<file path="src/rtl/l2dr_arb.sv">
// L2 / L2TLB to directory arbiter: two round-robin merge channels (req, disp)
// with one-entry output registers, plus a two-way snack router toward the sources.

typedef struct packed {
  logic [4:0]  nid;
  logic [3:0]  l2id;
  logic [2:0]  cmd;
  logic [31:0] paddr;
} I_l2todr_req_type;

typedef struct packed {
  logic [4:0]  nid;
  logic [3:0]  l2id;
  logic [5:0]  drid;
  logic [15:0] mask;
  logic [1:0]  dcmd;
  logic [63:0] line;
} I_l2todr_disp_type;

typedef struct packed {
  logic [4:0]  nid;
  logic [3:0]  l2id;
  logic [5:0]  drid;
  logic [4:0]  snack;
  logic [31:0] paddr;
} I_drtol2_snack_type;

module l2dr_arb #(
  parameter int unsigned NID_SEL = 0
) (
  input  logic               clk,
  input  logic               reset,

  input  logic               l2_req_valid,
  output logic               l2_req_retry,
  input  I_l2todr_req_type   l2_req,
  input  logic               tlb_req_valid,
  output logic               tlb_req_retry,
  input  I_l2todr_req_type   tlb_req,
  output logic               l2todr_req_valid,
  input  logic               l2todr_req_retry,
  output I_l2todr_req_type   l2todr_req,

  input  logic               l2_disp_valid,
  output logic               l2_disp_retry,
  input  I_l2todr_disp_type  l2_disp,
  input  logic               tlb_disp_valid,
  output logic               tlb_disp_retry,
  input  I_l2todr_disp_type  tlb_disp,
  output logic               l2todr_disp_valid,
  input  logic               l2todr_disp_retry,
  output I_l2todr_disp_type  l2todr_disp,

  input  logic               drtol2_snack_valid,
  output logic               drtol2_snack_retry,
  input  I_drtol2_snack_type drtol2_snack,
  output logic               snack_l2_valid,
  input  logic               snack_l2_retry,
  output I_drtol2_snack_type snack_l2_data,
  output logic               snack_tlb_valid,
  input  logic               snack_tlb_retry,
  output I_drtol2_snack_type snack_tlb_data
);

  // bit 0 = grant source a (L2), bit 1 = grant source b (L2TLB)
  function automatic logic [1:0] rr_grant(input logic can, input logic av,
                                          input logic bv, input logic ptr);
    rr_grant[0] = can && av && (!bv || !ptr);
    rr_grant[1] = can && bv && (!av || ptr);
  endfunction

  logic             rq_full_q, rq_full_d, rq_ptr_q, rq_ptr_d, rq_ga, rq_gb;
  I_l2todr_req_type rq_data_q, rq_data_d;

  always_comb begin
    {rq_gb, rq_ga} = rr_grant(!reset && (!rq_full_q || !l2todr_req_retry),
                              l2_req_valid, tlb_req_valid, rq_ptr_q);
    l2_req_retry  = !rq_ga;
    tlb_req_retry = !rq_gb;
    rq_full_d     = (rq_full_q && l2todr_req_retry) || rq_ga || rq_gb;
    rq_ptr_d      = rq_ptr_q;
    rq_data_d     = rq_data_q;
    if (rq_ga) begin
      rq_ptr_d               = 1'b1;
      rq_data_d              = l2_req;
      rq_data_d.nid[NID_SEL] = 1'b0;
    end else if (rq_gb) begin
      rq_ptr_d               = 1'b0;
      rq_data_d              = tlb_req;
      rq_data_d.nid[NID_SEL] = 1'b1;
    end
  end

  logic              dp_full_q, dp_full_d, dp_ptr_q, dp_ptr_d, dp_ga, dp_gb;
  I_l2todr_disp_type dp_data_q, dp_data_d;

  always_comb begin
    {dp_gb, dp_ga} = rr_grant(!reset && (!dp_full_q || !l2todr_disp_retry),
                              l2_disp_valid, tlb_disp_valid, dp_ptr_q);
    l2_disp_retry  = !dp_ga;
    tlb_disp_retry = !dp_gb;
    dp_full_d      = (dp_full_q && l2todr_disp_retry) || dp_ga || dp_gb;
    dp_ptr_d       = dp_ptr_q;
    dp_data_d      = dp_data_q;
    if (dp_ga) begin
      dp_ptr_d               = 1'b1;
      dp_data_d              = l2_disp;
      dp_data_d.nid[NID_SEL] = 1'b0;
    end else if (dp_gb) begin
      dp_ptr_d               = 1'b0;
      dp_data_d              = tlb_disp;
      dp_data_d.nid[NID_SEL] = 1'b1;
    end
  end

  logic               sn_sel, sn_acc;
  logic               sl2_full_q, sl2_full_d, stl_full_q, stl_full_d;
  I_drtol2_snack_type sl2_data_q, sl2_data_d, stl_data_q, stl_data_d;

  // Input retry looks only at the destination it steers to, so a stalled
  // path never blocks snacks headed for the other one.
  always_comb begin
    sn_sel             = drtol2_snack.nid[NID_SEL];
    drtol2_snack_retry = reset || (sn_sel ? (stl_full_q && snack_tlb_retry)
                                          : (sl2_full_q && snack_l2_retry));
    sn_acc             = drtol2_snack_valid && !drtol2_snack_retry;
    sl2_full_d         = (sl2_full_q && snack_l2_retry)  || (sn_acc && !sn_sel);
    stl_full_d         = (stl_full_q && snack_tlb_retry) || (sn_acc &&  sn_sel);
    sl2_data_d         = (sn_acc && !sn_sel) ? drtol2_snack : sl2_data_q;
    stl_data_d         = (sn_acc &&  sn_sel) ? drtol2_snack : stl_data_q;
  end

  always_ff @(posedge clk) begin
    if (reset) begin
      rq_full_q  <= 1'b0;
      rq_ptr_q   <= 1'b0;
      dp_full_q  <= 1'b0;
      dp_ptr_q   <= 1'b0;
      sl2_full_q <= 1'b0;
      stl_full_q <= 1'b0;
    end else begin
      rq_full_q  <= rq_full_d;
      rq_ptr_q   <= rq_ptr_d;
      dp_full_q  <= dp_full_d;
      dp_ptr_q   <= dp_ptr_d;
      sl2_full_q <= sl2_full_d;
      stl_full_q <= stl_full_d;
    end
    rq_data_q  <= rq_data_d;
    dp_data_q  <= dp_data_d;
    sl2_data_q <= sl2_data_d;
    stl_data_q <= stl_data_d;
  end

  assign l2todr_req_valid  = rq_full_q && !reset;
  assign l2todr_req        = rq_data_q;
  assign l2todr_disp_valid = dp_full_q && !reset;
  assign l2todr_disp       = dp_data_q;
  assign snack_l2_valid    = sl2_full_q && !reset;
  assign snack_l2_data     = sl2_data_q;
  assign snack_tlb_valid   = stl_full_q && !reset;
  assign snack_tlb_data    = stl_data_q;

endmodule
</file>
<file path="config.mk">
export PLATFORM = ihp-sg13g2
export DESIGN_NAME = l2dr_arb
export DESIGN_NICKNAME = d
export VERILOG_FILES = /design/src/rtl/l2dr_arb.sv
export SDC_FILE = /design/constraint.sdc
export NUM_CORES = 1
export LEC_CHECK = 0
export ABC_AREA = 1
export BUFFER_PORTS_ARGS = -buffer_cell sg13g2_buf_2
export CORE_AREA = 24 24 230 233
export CTS_BUF_LIST = sg13g2_buf_8
export DETAILED_ROUTE_END_ITERATION = 10
export DIE_AREA = 0 0 254 257
export PLACE_DENSITY = 0.83
export SETUP_SLACK_MARGIN = 0.02
export SKIP_CTS_REPAIR_TIMING = 1
export SLEW_MARGIN = 25
export SYNTH_ARGS = -nofsm -noshare
export SYNTH_HDL_FRONTEND = slang
export SYNTH_SLANG_ARGS = --single-unit
</file>
<file path="constraint.sdc">
create_clock -name clk -period 1.2 [get_ports clk]
set_input_delay 0.24 -clock clk [delete_from_list [all_inputs] [get_ports clk]]
set_output_delay 0.24 -clock clk [all_outputs]
set_load 0.01 [all_outputs]
</file>
---- After elaboration in Yosys (flattened, before gate mapping) ----
Index checks and enable logic that the tools add are counted.
storage, ports and cells
  flip-flop bits (word level) ............. 251
  input bits .............................. 345
  output and inout port bits .............. 254
  word-level logic and storage cells ...... 90
operators by class
  multiplexer cells ....................... 9
  reduce and logical (&&, ||, !) cells .... 53
operator list
  cell                count
  two-way mux 97 bit  2
  two-way mux 44 bit  2
  logical AND 1 bit   21
  logical NOT 1 bit   17
  logical OR 1 bit    13
  two-way mux 1 bit   5
  nonzero test 2 bit  2

---- Logic depth before layout (Yosys ltp) ----
Gate-level depths: netlist of run 1.
  word-level depth ........................ 7
  gate-level depth with buffers ........... 10
  mapped depth without buffers ............ 6

---- Worst setup path after synthesis of run 1 ----
No wires, ideal clock.
  path type ............................... input-to-reg
  start point ............................. in reset
  end point ............................... reg dp_data_q (netlist bit l2todr_disp[52])
  setup time .............................. 119 ps
  arrival ................................. 927 ps
  required time ........................... 1081 ps
  setup slack ............................. 154 ps
  stages on the path ...................... 10
  path buffers ............................ 5
  cells stage by stage .................... buf_16 > a21oi_2 > nand2_1 > buf_8 > nor2b_2 > buf_8 > buf_16 > buf_8 > nand2_2 > nand2_2
between the ends
  longest elaborated chain between the ends .. 5
  elaborated cells on any way between the ends .. 8
  those cells by class .................... mux (1); reduce/logical (7)
ends and longest elaborated chain
  element                                                   RTL line  text
  from (decl)                                               32        input logic reset,
  logical NOT 1 bit (*)                                     98        {dp_gb, dp_ga} = rr_grant(!reset && (!dp_full_q || !l2todr_disp_retry),
  logical AND 1 bit (*)                                     98
  logical AND 1 bit (on tied branches) (2 in series)        68, 69
  two-way mux 97 bit or nonzero test 2 bit (tied branches)  --
  to (signal assigned)                                      150       dp_data_q <= dp_data_d;
  to (decl)                                                 95        I_l2todr_disp_type dp_data_q, dp_data_d;
Every way passes the cells marked *; elsewhere a longest branch is shown, timed or not.
A chain may end at the register's enable or synchronous reset.

---- Final worst setup path of run 1 ----
  start point ............................. reg dp_full_q
  end point ............................... out l2_disp_retry
between the ends
  longest elaborated chain between the ends .. 6
ends and longest elaborated chain
  element                          RTL line  text
  from (decl)                      94        logic dp_full_q, dp_full_d, dp_ptr_q, dp_ptr_d, dp_ga, dp_gb;
  from (signal assigned)           144       dp_full_q <= dp_full_d;
  logical NOT 1 bit                98
  logical OR 1 bit                 98
  logical AND 1 bit                98
  logical AND 1 bit (2 in series)  68        rr_grant[0] = can && av && (!bv || !ptr);
  logical NOT 1 bit                100       l2_disp_retry = !dp_ga;
  to (decl)                        45        output logic l2_disp_retry,
No other way between the ends.

==> summary.md, run 1 <==
| Metric | Value |
|---|---|
| Number of antenna violations at the first check in global routing | 0 |
| Fraction of final layout cells sized beyond drive strength 1 | 0.3748 |
| Worst setup path category | reg -> out |
| Gate count of the mapped netlist | between 1000 and 1500 |
| GP Congestion | 0.6482 |
| Pin count of the biggest net entering global routing | 9 |
| Flip-flop cell with the highest count after synthesis | sg13g2_dfrbpq_1 |
| Amount of wire on Metal4 after detailed routing | 2026 um |
| Nets | 2451 |
| Highest achievable clock rate | 875.5 MHz |
| Die Footprint | 0.06528 sq mm |
| Synth Cell Area | 0.02057 sq mm |
| Area of the core region | 0.04203 sq mm |
| # port buffers | 594 |
| Hold Path End | dp_full_q |
| Clock buffer count from CTS | 41 |
| Terminus of the critical flop-to-flop path | snack_l2_data[2] |
| Most numerous cell types in the synthesized netlist | 394 x sg13g2_nand2_1, 251 x sg13g2_dfrbpq_1, 103 x sg13g2_a21oi_1 |
| Clock tree from TritonCTS | built |
| Number of max-slew violations in the final report | 0 |
| Overflow after GRT | 0 |
| Hold wc startpoint | reset |
| Flip-flop and latch count after synthesis | 251 |
| Via/cell ratio | 5.090 |
| Total DRC errors in the routed layout | 0 |
| Detailed-routing wirelength on Metal2 | 32480 um |
| Crit path max fanout | 3 |
| Critical Path AT | ~0.9 ns |
| Req. time, crit path | 0.96 ns |
| Cell Count Post-Placement | 2049 |
| Final worst path period share | 0.9518 |
| Proportion of synthesized chip area in sequential cells | 0.5978 |
| Global-route wire length before repair | between 80000 and 90000 um |
| Slack of the worst reg-to-reg path | 0.09 ns |
| Area growth, synth to finish | 44.71% |
| Power Density | ~750 mW/mm^2 |
| Largest clock skew in the final design | 0.008050 ns |
| 1st-iter DRT viols | 613 |
| Inserted tap cell count | 0 |
| Routed WL | 63210 um |
| Routed WL per cell | 30.03 um |
| Root Driver | sg13g2_buf_8 |
| Count of placed standard cells in the final layout, fillers left out | around 2100 |
| Post-detailed-route count of antenna-violating nets | 0 |
| Number of max-cap violations | 0 |
| Top-level I/O count | ~600 |
| Detailed-routing iteration count for the pre-antenna-repair pass | 4 |
| Vias | 10714 |
| H-Tree Level Count | 3 |
| Count of yosys warnings during synthesis | 1 |
| Max-slew headroom at the worst pin | 0.9233 |
| Width of the die | 254 um |
| Setup TNS Final | 0 ns |
| Via count of the first global-routing pass | roughly 11000 |
| Worst reg2reg path depth | 9 |
| Worst setup SP type | flip-flop |
| RSZ-0062 raised after global routing | true |
| Hold path cells | 2 |
| FP Rows | 54 |
| Worst-Margin Slew | 0.1923 ns |
| Placed wire-length estimate | 54110 um |
| Final-layout fill cell count | 1949 |
| Area share of the largest cell type after synthesis | 0.5978 |
| Most area-consuming cells after synthesis | sg13g2_dfrbpq_1 60%, sg13g2_nand2_1 14%, sg13g2_a21oi_1 4.5% |
| Number of setup violations in the final report | 0 |
| Kind of capture point of the worst setup path | primary output |
| Cell type contributing the most total cell area after synthesis | sg13g2_dfrbpq_1 |
| Reg clk slew, reported paths | ~0.030 ns |
| Outcome | completed |
| Antenna diodes | 0 |
| Worst min-delay path category | in -> reg |
| P_leak | 993.2 nW |
| Total global routing track utilization | 0.1220 |
| Top-count cell post-synth | sg13g2_nand2_1 |
| Buffers from clock root to sink, at most | 3 |
| Sinks on the clock net | between 200 and 300 |
| Vertical extent of the die | 257 um |
| Final hold violation count | 0 |
| Minimum period implied by the final worst setup slack | 1.142 ns |
| Metal3 wirelength from detailed routing | 28670 um |
| Number of distinct standard cells referenced by the synthesized netlist | 26 |
| Mean post-synth cell area | 18.12 sq um |
| VDD IR max | around 29000 uV |
| Pins over their fanout limit | 0 |
| Initial core utilization | 0.4894 |
| Reg2reg start | sl2_full_q |
| Insertion delay of the later-clocked pin in the worst-skew pair | 0.28 ns |
-- worst max path at each step --
stage,startpoint,to,slack (ns),cells after the start
floorplan,reset,l2todr_disp[52],0.15,10
global placement,reset,l2todr_req[37],-0.02,11
detailed placement,reset,snack_l2_data[50],-0.11,9
CTS,dp_full_q,l2_disp_retry,-0.13,5
global route,dp_full_q,l2_disp_retry,-0.03,5
finish,dp_full_q,l2_disp_retry,0.06,5
-- power by group --
| group | internal [mW] | switching (mW) |
|---|---|---|
| registers | 13.2 | 0.544 |
| logic | 1.96 | 2.10 |
| clock network | 2.53 | 2.06 |
-- through the flow --
stage	hold WS (ns)	power [mW]	worst slack [ns]	util	instance area (sq um)
2_1_floorplan	0.2705	15.43	0.1535	-	22380
3_3_place_gp	0.2710	17.69	-0.01997	0.6774	28470
3_5_place_dp	0.2709	17.84	-0.1064	0.6774	28470
4_1_cts	0.1112	22.41	-0.1305	0.7006	29450
5_1_grt	0.1141	23.24	-0.02796	0.7082	29770
6_report	0.1406	22.42	0.05778	0.7082	29770
-- cells in the final DEF (no fill, tap or decap), types with 2 or more instances in the layout --
cell             count
sg13g2_inv_1         6
sg13g2_o21ai_1       3
sg13g2_buf_2       627
sg13g2_nor2_2        3
sg13g2_a21oi_2       7
sg13g2_nand2_1     391
sg13g2_nand3_1      96
sg13g2_tiehi       251
sg13g2_inv_4         2
sg13g2_nand4_1       2
sg13g2_inv_2         3
sg13g2_nand2_2      42
sg13g2_nor2b_1     102
sg13g2_buf_8        76
sg13g2_buf_16        4
sg13g2_dfrbpq_2      4
sg13g2_buf_4        17
sg13g2_buf_1        67
sg13g2_dfrbpq_1    247
sg13g2_nor2b_2       2
sg13g2_a21oi_1      97
sg13g2_mux2_1       51
-- routing by layer --
metal	up-vias	part of all wire	GRT usage
Metal4	2	0.032	0.005295
Metal2	4922	0.51	0.2942
Metal3	234	0.45	0.1991
Metal5	-	0.00043	0
Metal1	5556	-	-
-- flip-flops by register name (all words and copies together), names as in the netlist --
| name | cells |
|---|---|
| dp_full_q | 1 |
| snack_tlb_data | 52 |
| sl2_full_q | 1 |
| l2todr_disp | 97 |
| snack_l2_data | 52 |
| rq_ptr_q | 1 |
| rq_full_q | 1 |
| stl_full_q | 1 |
| dp_ptr_q | 1 |
| l2todr_req | 44 |
-- kinds of logic after synthesis --
| kind of cell | Yosys count | share of synthesized area |
|---|---|---|
| mux | 51 | 0.04499 |
| compound gates | 108 | 0.04807 |
| simple gates | 641 | 0.2518 |
| other cells | 1 | 0.0003528 |
| buf+inv | 83 | 0.05698 |
| flops | 251 | 0.5978 |
-- cell type report --
| cell class | count | area (sq um) | share of cell area |
|---|---|---|---|
| Sequential cell | 251 | 12300 | 0.4133 |
| Timing Repair Buffer | 750 | 7428 | 0.2495 |
| Multi-Input combinational cell | 800 | 7152 | 0.2403 |
| Tie cell | 251 | 1822 | 0.06120 |
| Clock buffer | 41 | 967.1 | 0.03249 |
| Inverter | 11 | 83.46 | 0.002804 |
| Clock inverter | 1 | 10.89 | 0.0003657 |
-- worst max-delay path, cell delays in order, from the launching register on --
cell             delay (ns)
sg13g2_dfrbpq_2        0.20
sg13g2_a21oi_2         0.08
sg13g2_nor2b_2         0.14
sg13g2_buf_8           0.09
sg13g2_inv_1           0.03
sg13g2_buf_2           0.10
No activity file was read; power rests on OpenSTA's default activity.
==> inputs of run 2 (changes only) <==
--- a/config.mk
+++ b/config.mk
@@ -11,2 +11,3 @@
 export CTS_BUF_LIST = sg13g2_buf_8
+export CTS_CLUSTER_SIZE = 4
 export DETAILED_ROUTE_END_ITERATION = 10
==> constraint.sdc (replaced) <==
create_clock -name clk -period 1.2 [get_ports clk]
set_input_delay 0.12 -clock clk [delete_from_list [all_inputs] [get_ports clk]]
set_output_delay 0.12 -clock clk [all_outputs]
set_load 0.01 [all_outputs]
==> run 2 against run 1 <==
The flow now finishes with violations (max-fanout violations, negative setup slack). Routed wire length rose by 32%. Power grew 18%. Register-to-register slack worse by 0.12 ns.
==> summary.md, run 2 (synthesis gave the netlist of run 1 again) <==
| Metric | Value |
|---|---|
| Width of the die | 254 um |
| Leading cell types in the layout, fill and taps excluded | 613 x sg13g2_buf_2, 391 x sg13g2_nand2_1, 251 x sg13g2_tiehi |
| Root Driver | sg13g2_buf_8 |
| Final hold violation count | 0 |
| Hold path cells | 3 |
| Vias | about 14000 |
| Hold wc startpoint | l2_disp[38] |
| Comb pwr share | 0.178 |
| RSZ-0062 raised after global routing | true |
| Number of antenna violations at the first check in global routing | 0 |
| # port buffers | 594 |
| Initial core utilization | 0.4894 |
| Most common library cell in the layout ignoring fill and taps | sg13g2_buf_2 |
| Global-route wire length before repair | ~89000 um |
| Ordered cell list for the critical path | o21ai_1 -> nor2_2 -> buf_1 -> nor2_2 -> buf_4 -> buf_4 -> nand2_1 -> nand3_1 |
| Insertion delay of the later-clocked pin in the worst-skew pair | 0.32 ns |
| Top-level I/O count | approximately 600 |
| Die Footprint | 0.06528 sq mm |
| Total power | 26.38 mW |
| Via count of the first global-routing pass | 11204 |
| Routed WL per cell | 36.05 um |
| Largest clock skew in the final design | roughly 0.011 ns |
| Worst setup path category | reg -> reg |
| Nets | 2659 |
| Max reg flops | 97 |
| VDD IR max | 18660 uV |
| Clock group share of total power | 0.294 |
| Inserted tap cell count | 0 |
| Number of setup violations in the final report | 2 |
| Worst setup SP type | flip-flop |
| Kind of capture point of the worst setup path | flip-flop |
| Overflow after GRT | 0 |
| Placed wire-length estimate | 53200 um |
| Worst reg2reg path depth | 8 |
| Req. time, crit path | 1.40 ns |
| Total global routing track utilization | 0.1238 |
| Via/cell ratio | ~5.8 |
| Critical Path AT | 1.43 ns |
| Fraction of final layout cells sized beyond drive strength 1 | 0.3496 |
| GP Congestion | 0.6612 |
| Post-place setup slack | -0.06233 ns |
| Number of max-slew violations in the final report | 0 |
| Cell-internal power | around 20 mW |
| Area growth, synth to finish | 62.99% |
| Minimum period implied by the final worst setup slack | 1.228 ns |
| Number of max-cap violations | 0 |
| Core occupancy in the finished layout | 0.7976 |
| Reg clk slew, reported paths | 0.02 ns |
| Pin count of the biggest net entering global routing | 17 |
| Reg2reg start | rq_ptr_q |
| Final worst path period share | 1.024 |
| H-Tree Level Count | 4 |
| Power Density | between 700 and 800 mW/mm^2 |
| Crit path max fanout | 7 |
| Slack of the worst reg-to-reg path | -0.03 ns |
| P_leak | 903.9 nW |
| Highest achievable clock rate | 814.1 MHz |
| Terminus of the critical flop-to-flop path | l2todr_req[13] |
| Buffers from clock root to sink, at most | 3 |
| FP Rows | 54 |
| Clock tree from TritonCTS | built |
| Detailed-routing iteration count for the pre-antenna-repair pass | 5 |
| Delay of the slowest critical-path stage | 0.19 ns |
| Switching component of the power | 5.936 mW |
| Reg power frac | 0.528 |
| 1st-iter DRT viols | 1287 |
| Clock buffer count from CTS | 80 |
| Critical Path Slowest Stage Cell | sg13g2_dfrbpq_1 |
| Post-route worst hold slack | 0.01795 ns |
| Area of the core region | 0.04203 sq mm |
| Vertical extent of the die | between 200 and 300 um |
| Antenna diodes | 0 |
| Total DRC errors in the routed layout | 0 |
| Outcome | finished, violations left |
| Hold Path End | l2todr_disp[38] |
| Post-route setup slack | -0.02842 ns |
| Worst-Margin Slew | 0.2166 ns |
| Max-slew headroom at the worst pin | 0.9136 |
| Violations in the final reports | max-fanout violations, negative setup slack |
| Switching power share of the total | 0.2250 |
| Routed WL | 83430 um |
| Pins over their fanout limit | 1 |
| Worst min-delay path category | in -> reg |
| Post-detailed-route count of antenna-violating nets | 0 |
| Sinks on the clock net | around 250 |
| Setup TNS Final | -0.03552 ns |
==> run 2: changes by cell type in the layout (fill, tap and decap cells not counted), sizes merged <==
cell,delta
dlygate4sd3,+194
buf,+15
==> run 2: per-stage QoR <==
stage                     cell area (sq um)  std cells
after floorplan                       22380       1385
after global placement                28030       2026
after detailed placement              28030       2027
after CTS                             29950       2109
after global routing                  33530       2314
final                                 33530       2314
==> run 2: final cells by class <==
type	instances	area [sq um]
clock buffers	81	1911
clock inverters	1	5.443
fillers	1383	8506
inverters	11	87.09
multi-input cells	800	7172
flip-flops and latches	251	12300
tie cells	251	1822
repair buffers	919	10230
==> run 2: routing by layer <==
layer,wire length [um],share of wire,track usage
Metal2,41580,0.50,0.2991
Metal3,33880,0.41,0.2013
Metal4,7730,0.093,0.006166
Metal5,237,0.0028,0
==> run 2: worst max-delay path: cells and delay by family (launching register included) <==
| kind | cells | cell delay [ns] |
|---|---|---|
| AO/OA/AOI/OAI | 1 | 0.11 |
| buffers and inverters | 3 | 0.37 |
| flip-flops | 1 | 0.19 |
| AND/OR/NAND/NOR | 4 | 0.43 |
==> run 2: how the worst max path moves through the flow <==
stage / startpoint / to / slack, ns / depth (start not counted)
after floorplan: dp_ptr_q / l2todr_disp[52] / 0.26 / 10
after global placement: reset / l2todr_req[2] / 0.08 / 9
after detailed placement: reset / l2todr_disp[2] / -0.06 / 10
after CTS: dp_ptr_q / tlb_disp_retry / -0.12 / 6
after global routing: rq_ptr_q / l2todr_req[13] / -0.09 / 8
final: rq_ptr_q / l2todr_req[13] / -0.03 / 8
==> run 2: power by group through the flow <==
stage | Sequential (mW) | Combinational (mW) | Clock, mW
2_1_floorplan | 14.1 | 1.35 | 0
3_3_place_gp | 13.8 | 3.81 | 0
3_5_place_dp | 13.9 | 3.89 | 0
4_1_cts | 13.8 | 3.92 | 7.57
5_1_grt | 14.0 | 4.98 | 8.11
6_report | 13.9 | 4.70 | 7.76
==> inputs of run 3 (changes only) <==
- PLACE_DENSITY: 0.83 -> 0.91
==> run 3 against run 2 <==
The run still ends with max-fanout violations, negative setup slack unresolved. Sequential power about the same. Critical path depth increased by 3. Core utilization increased by 0.44 points. Clock power increased by 1%. Clock skew increased by 0.0015 ns.
==> summary.md, run 3 (synthesis gave the netlist of run 1 again) <==
| Metric | Value |
|---|---|
| Reg clk slew, reported paths | roughly 0.03 ns |
| Crit path max fanout | 8 |
| Via count of the first global-routing pass | 11510 |
| Violations in the final reports | max-fanout violations, negative setup slack |
| Clock group share of total power | 0.295 |
| Width of the die | 254 um |
| Area of the core region | about 0.042 sq mm |
| FP Rows | 54 |
| Sequential cell area | 0.01230 sq mm |
| Reg power frac | 0.524 |
| 1st-iter DRT viols | 1497 |
| Pin count of the biggest net entering global routing | 17 |
| Vertical extent of the die | roughly 260 um |
| Insertion delay of the later-clocked pin in the worst-skew pair | between 0.3 and 0.4 ns |
| Comb pwr share | 0.182 |
| RSZ-0062 raised after global routing | true |
| Post-route setup slack | -0.1370 ns |
| Worst-Margin Slew | between 0.2 and 0.25 ns |
| GP Congestion | around 0.65 |
| Post-route cell area | 0.03371 sq mm |
| Fraction of final layout cells sized beyond drive strength 1 | 0.3781 |
| Overflow after GRT | 0 |
| Post-detailed-route count of antenna-violating nets | 0 |
| Hold wc startpoint | l2_disp[63] |
| Outcome | finished, violations left |
| Placed wire-length estimate | 54020 um |
| Post-place setup slack | -0.2626 ns |
| Leading cell types in the layout, fill and taps excluded | 624 x sg13g2_buf_2, 343 x sg13g2_nand2_1, 251 x sg13g2_tiehi |
| Initial core utilization | 0.4894 |
| Req. time, crit path | 1.38 ns |
| Detailed-routing iteration count for the pre-antenna-repair pass | 5 |
| Clock tree from TritonCTS | built |
| Routed WL | 87440 um |
| Cell Count Post-Placement | 2033 |
| Number of setup violations in the final report | 55 |
| Number of max-cap violations | 0 |
| Via/cell ratio | 6.111 |
| Cell-internal power | 20.51 mW |
| # port buffers | 594 |
| VDD IR max | 17600 uV |
| Routed WL per cell | about 38 um |
| Count of placed standard cells in the final layout, fillers left out | 2309 |
| Sinks on the clock net | around 250 |
| Setup TNS Final | -2.690 ns |
| Minimum period implied by the final worst setup slack | 1.337 ns |
| Max-slew headroom at the worst pin | 0.9069 |
| Final hold violation count | 0 |
| Switching component of the power | 6.206 mW |
| Antenna diodes | 0 |
| Die Footprint | 0.06528 sq mm |
| Area growth, synth to finish | 63.90% |
| H-Tree Level Count | 4 |
| Post-route worst hold slack | 0.02129 ns |
| Number of max-slew violations in the final report | 0 |
| Worst Setup SP | snack_l2_retry |
| Critical Path AT | around 1.5 ns |
| Global-route wire length before repair | 92840 um |
| Top-level I/O count | 599 |
| Placed instance area | 0.02797 sq mm |
| Largest clock skew in the final design | 0.01223 ns |
| Kind of capture point of the worst setup path | flip-flop |
| Number of antenna violations at the first check in global routing | 0 |
| Max reg flops | 97 |
| Reg2reg start | rq_ptr_q |
| Buffers from clock root to sink, at most | 3 |
| Pins over their fanout limit | 1 |
| Highest achievable clock rate | 748.0 MHz |
| Footprint of the multi-input gates | 0.007381 sq mm |
| Final worst path period share | 1.114 |
| Worst setup path category | in -> reg |
| Root Driver | sg13g2_buf_8 |
| Clock buffer count from CTS | 80 |
| Vias | 14110 |
| Total DRC errors in the routed layout | 0 |
| Worst setup SP type | input port |
| Final-layout fill cell count | roughly 1300 |
| Total global routing track utilization | 0.1282 |
| Nets | between 2000 and 3000 |
| Most common library cell in the layout ignoring fill and taps | sg13g2_buf_2 |
| Power Density | 792.3 mW/mm^2 |
| P_leak | 915.1 nW |
| Inserted tap cell count | 0 |
| Worst min-delay path category | in -> reg |
| Switching power share of the total | 0.2323 |
run 3: final cells by class:
| type | instances | area share |
|---|---|---|
| Tie cell | 251 | 0.05403 |
| Timing Repair Buffer | 914 | 0.3028 |
| Clock buffer | 81 | 0.05667 |
| Multi-Input combinational cell | 800 | 0.2189 |
| Inverter | 11 | 0.002583 |
| Clock inverter | 1 | 0.0001615 |
| Sequential cell | 251 | 0.3648 |
run 3: power by group through the flow:
| stage | registers (mW) | clock network [mW] | logic [mW] |
|---|---|---|---|
| detailed placement | 13.9 | 0 | 3.86 |
| global route | 14.1 | 8.20 | 5.12 |
| finish | 14.0 | 7.87 | 4.85 |
| floorplan | 14.1 | 0 | 1.35 |
| CTS | 13.8 | 7.59 | 3.91 |
| global placement | 13.8 | 0 | 3.74 |
run 3: layer usage:
layer | vias to the layer above | global-route usage | wire (um)
Metal3 | 1122 | 0.1954 | 35420
Metal5 | - | 0 | 252
Metal4 | 38 | 0.003016 | 9309
Metal2 | 6974 | 0.3298 | 42460
Metal1 | 5976 | - | -
run 3: worst max-delay path: stages:
cell	delay, ns
sg13g2_dlygate4sd3_1	0.38
sg13g2_buf_2	0.09
sg13g2_nand2_1	0.07
sg13g2_nor2b_2	0.05
sg13g2_nor2b_1	0.10
sg13g2_nand4_1	0.16
sg13g2_buf_2	0.13
sg13g2_buf_4	0.11
sg13g2_buf_1	0.13
sg13g2_nand2_1	0.08
sg13g2_nand2_1	0.09
run 3: worst paths after layout:
check | slack (ns) | end | cells past startpoint
setup reg to reg | -0.08 | l2todr_req[32] | 7
setup / recovery | -0.14 | snack_l2_data[2] | 11
hold / removal | 0.02 | l2todr_disp[63] | 3
hold reg to reg | 0.29 | l2todr_disp[87] | 2
run 3: per-stage QoR:
stage	utilization	power (mW)
after global routing	0.8021	27.39
final	0.8021	26.71
after detailed placement	0.6655	17.74
after global placement	0.6654	17.55
after floorplan	-	15.43
after CTS	0.7111	25.33
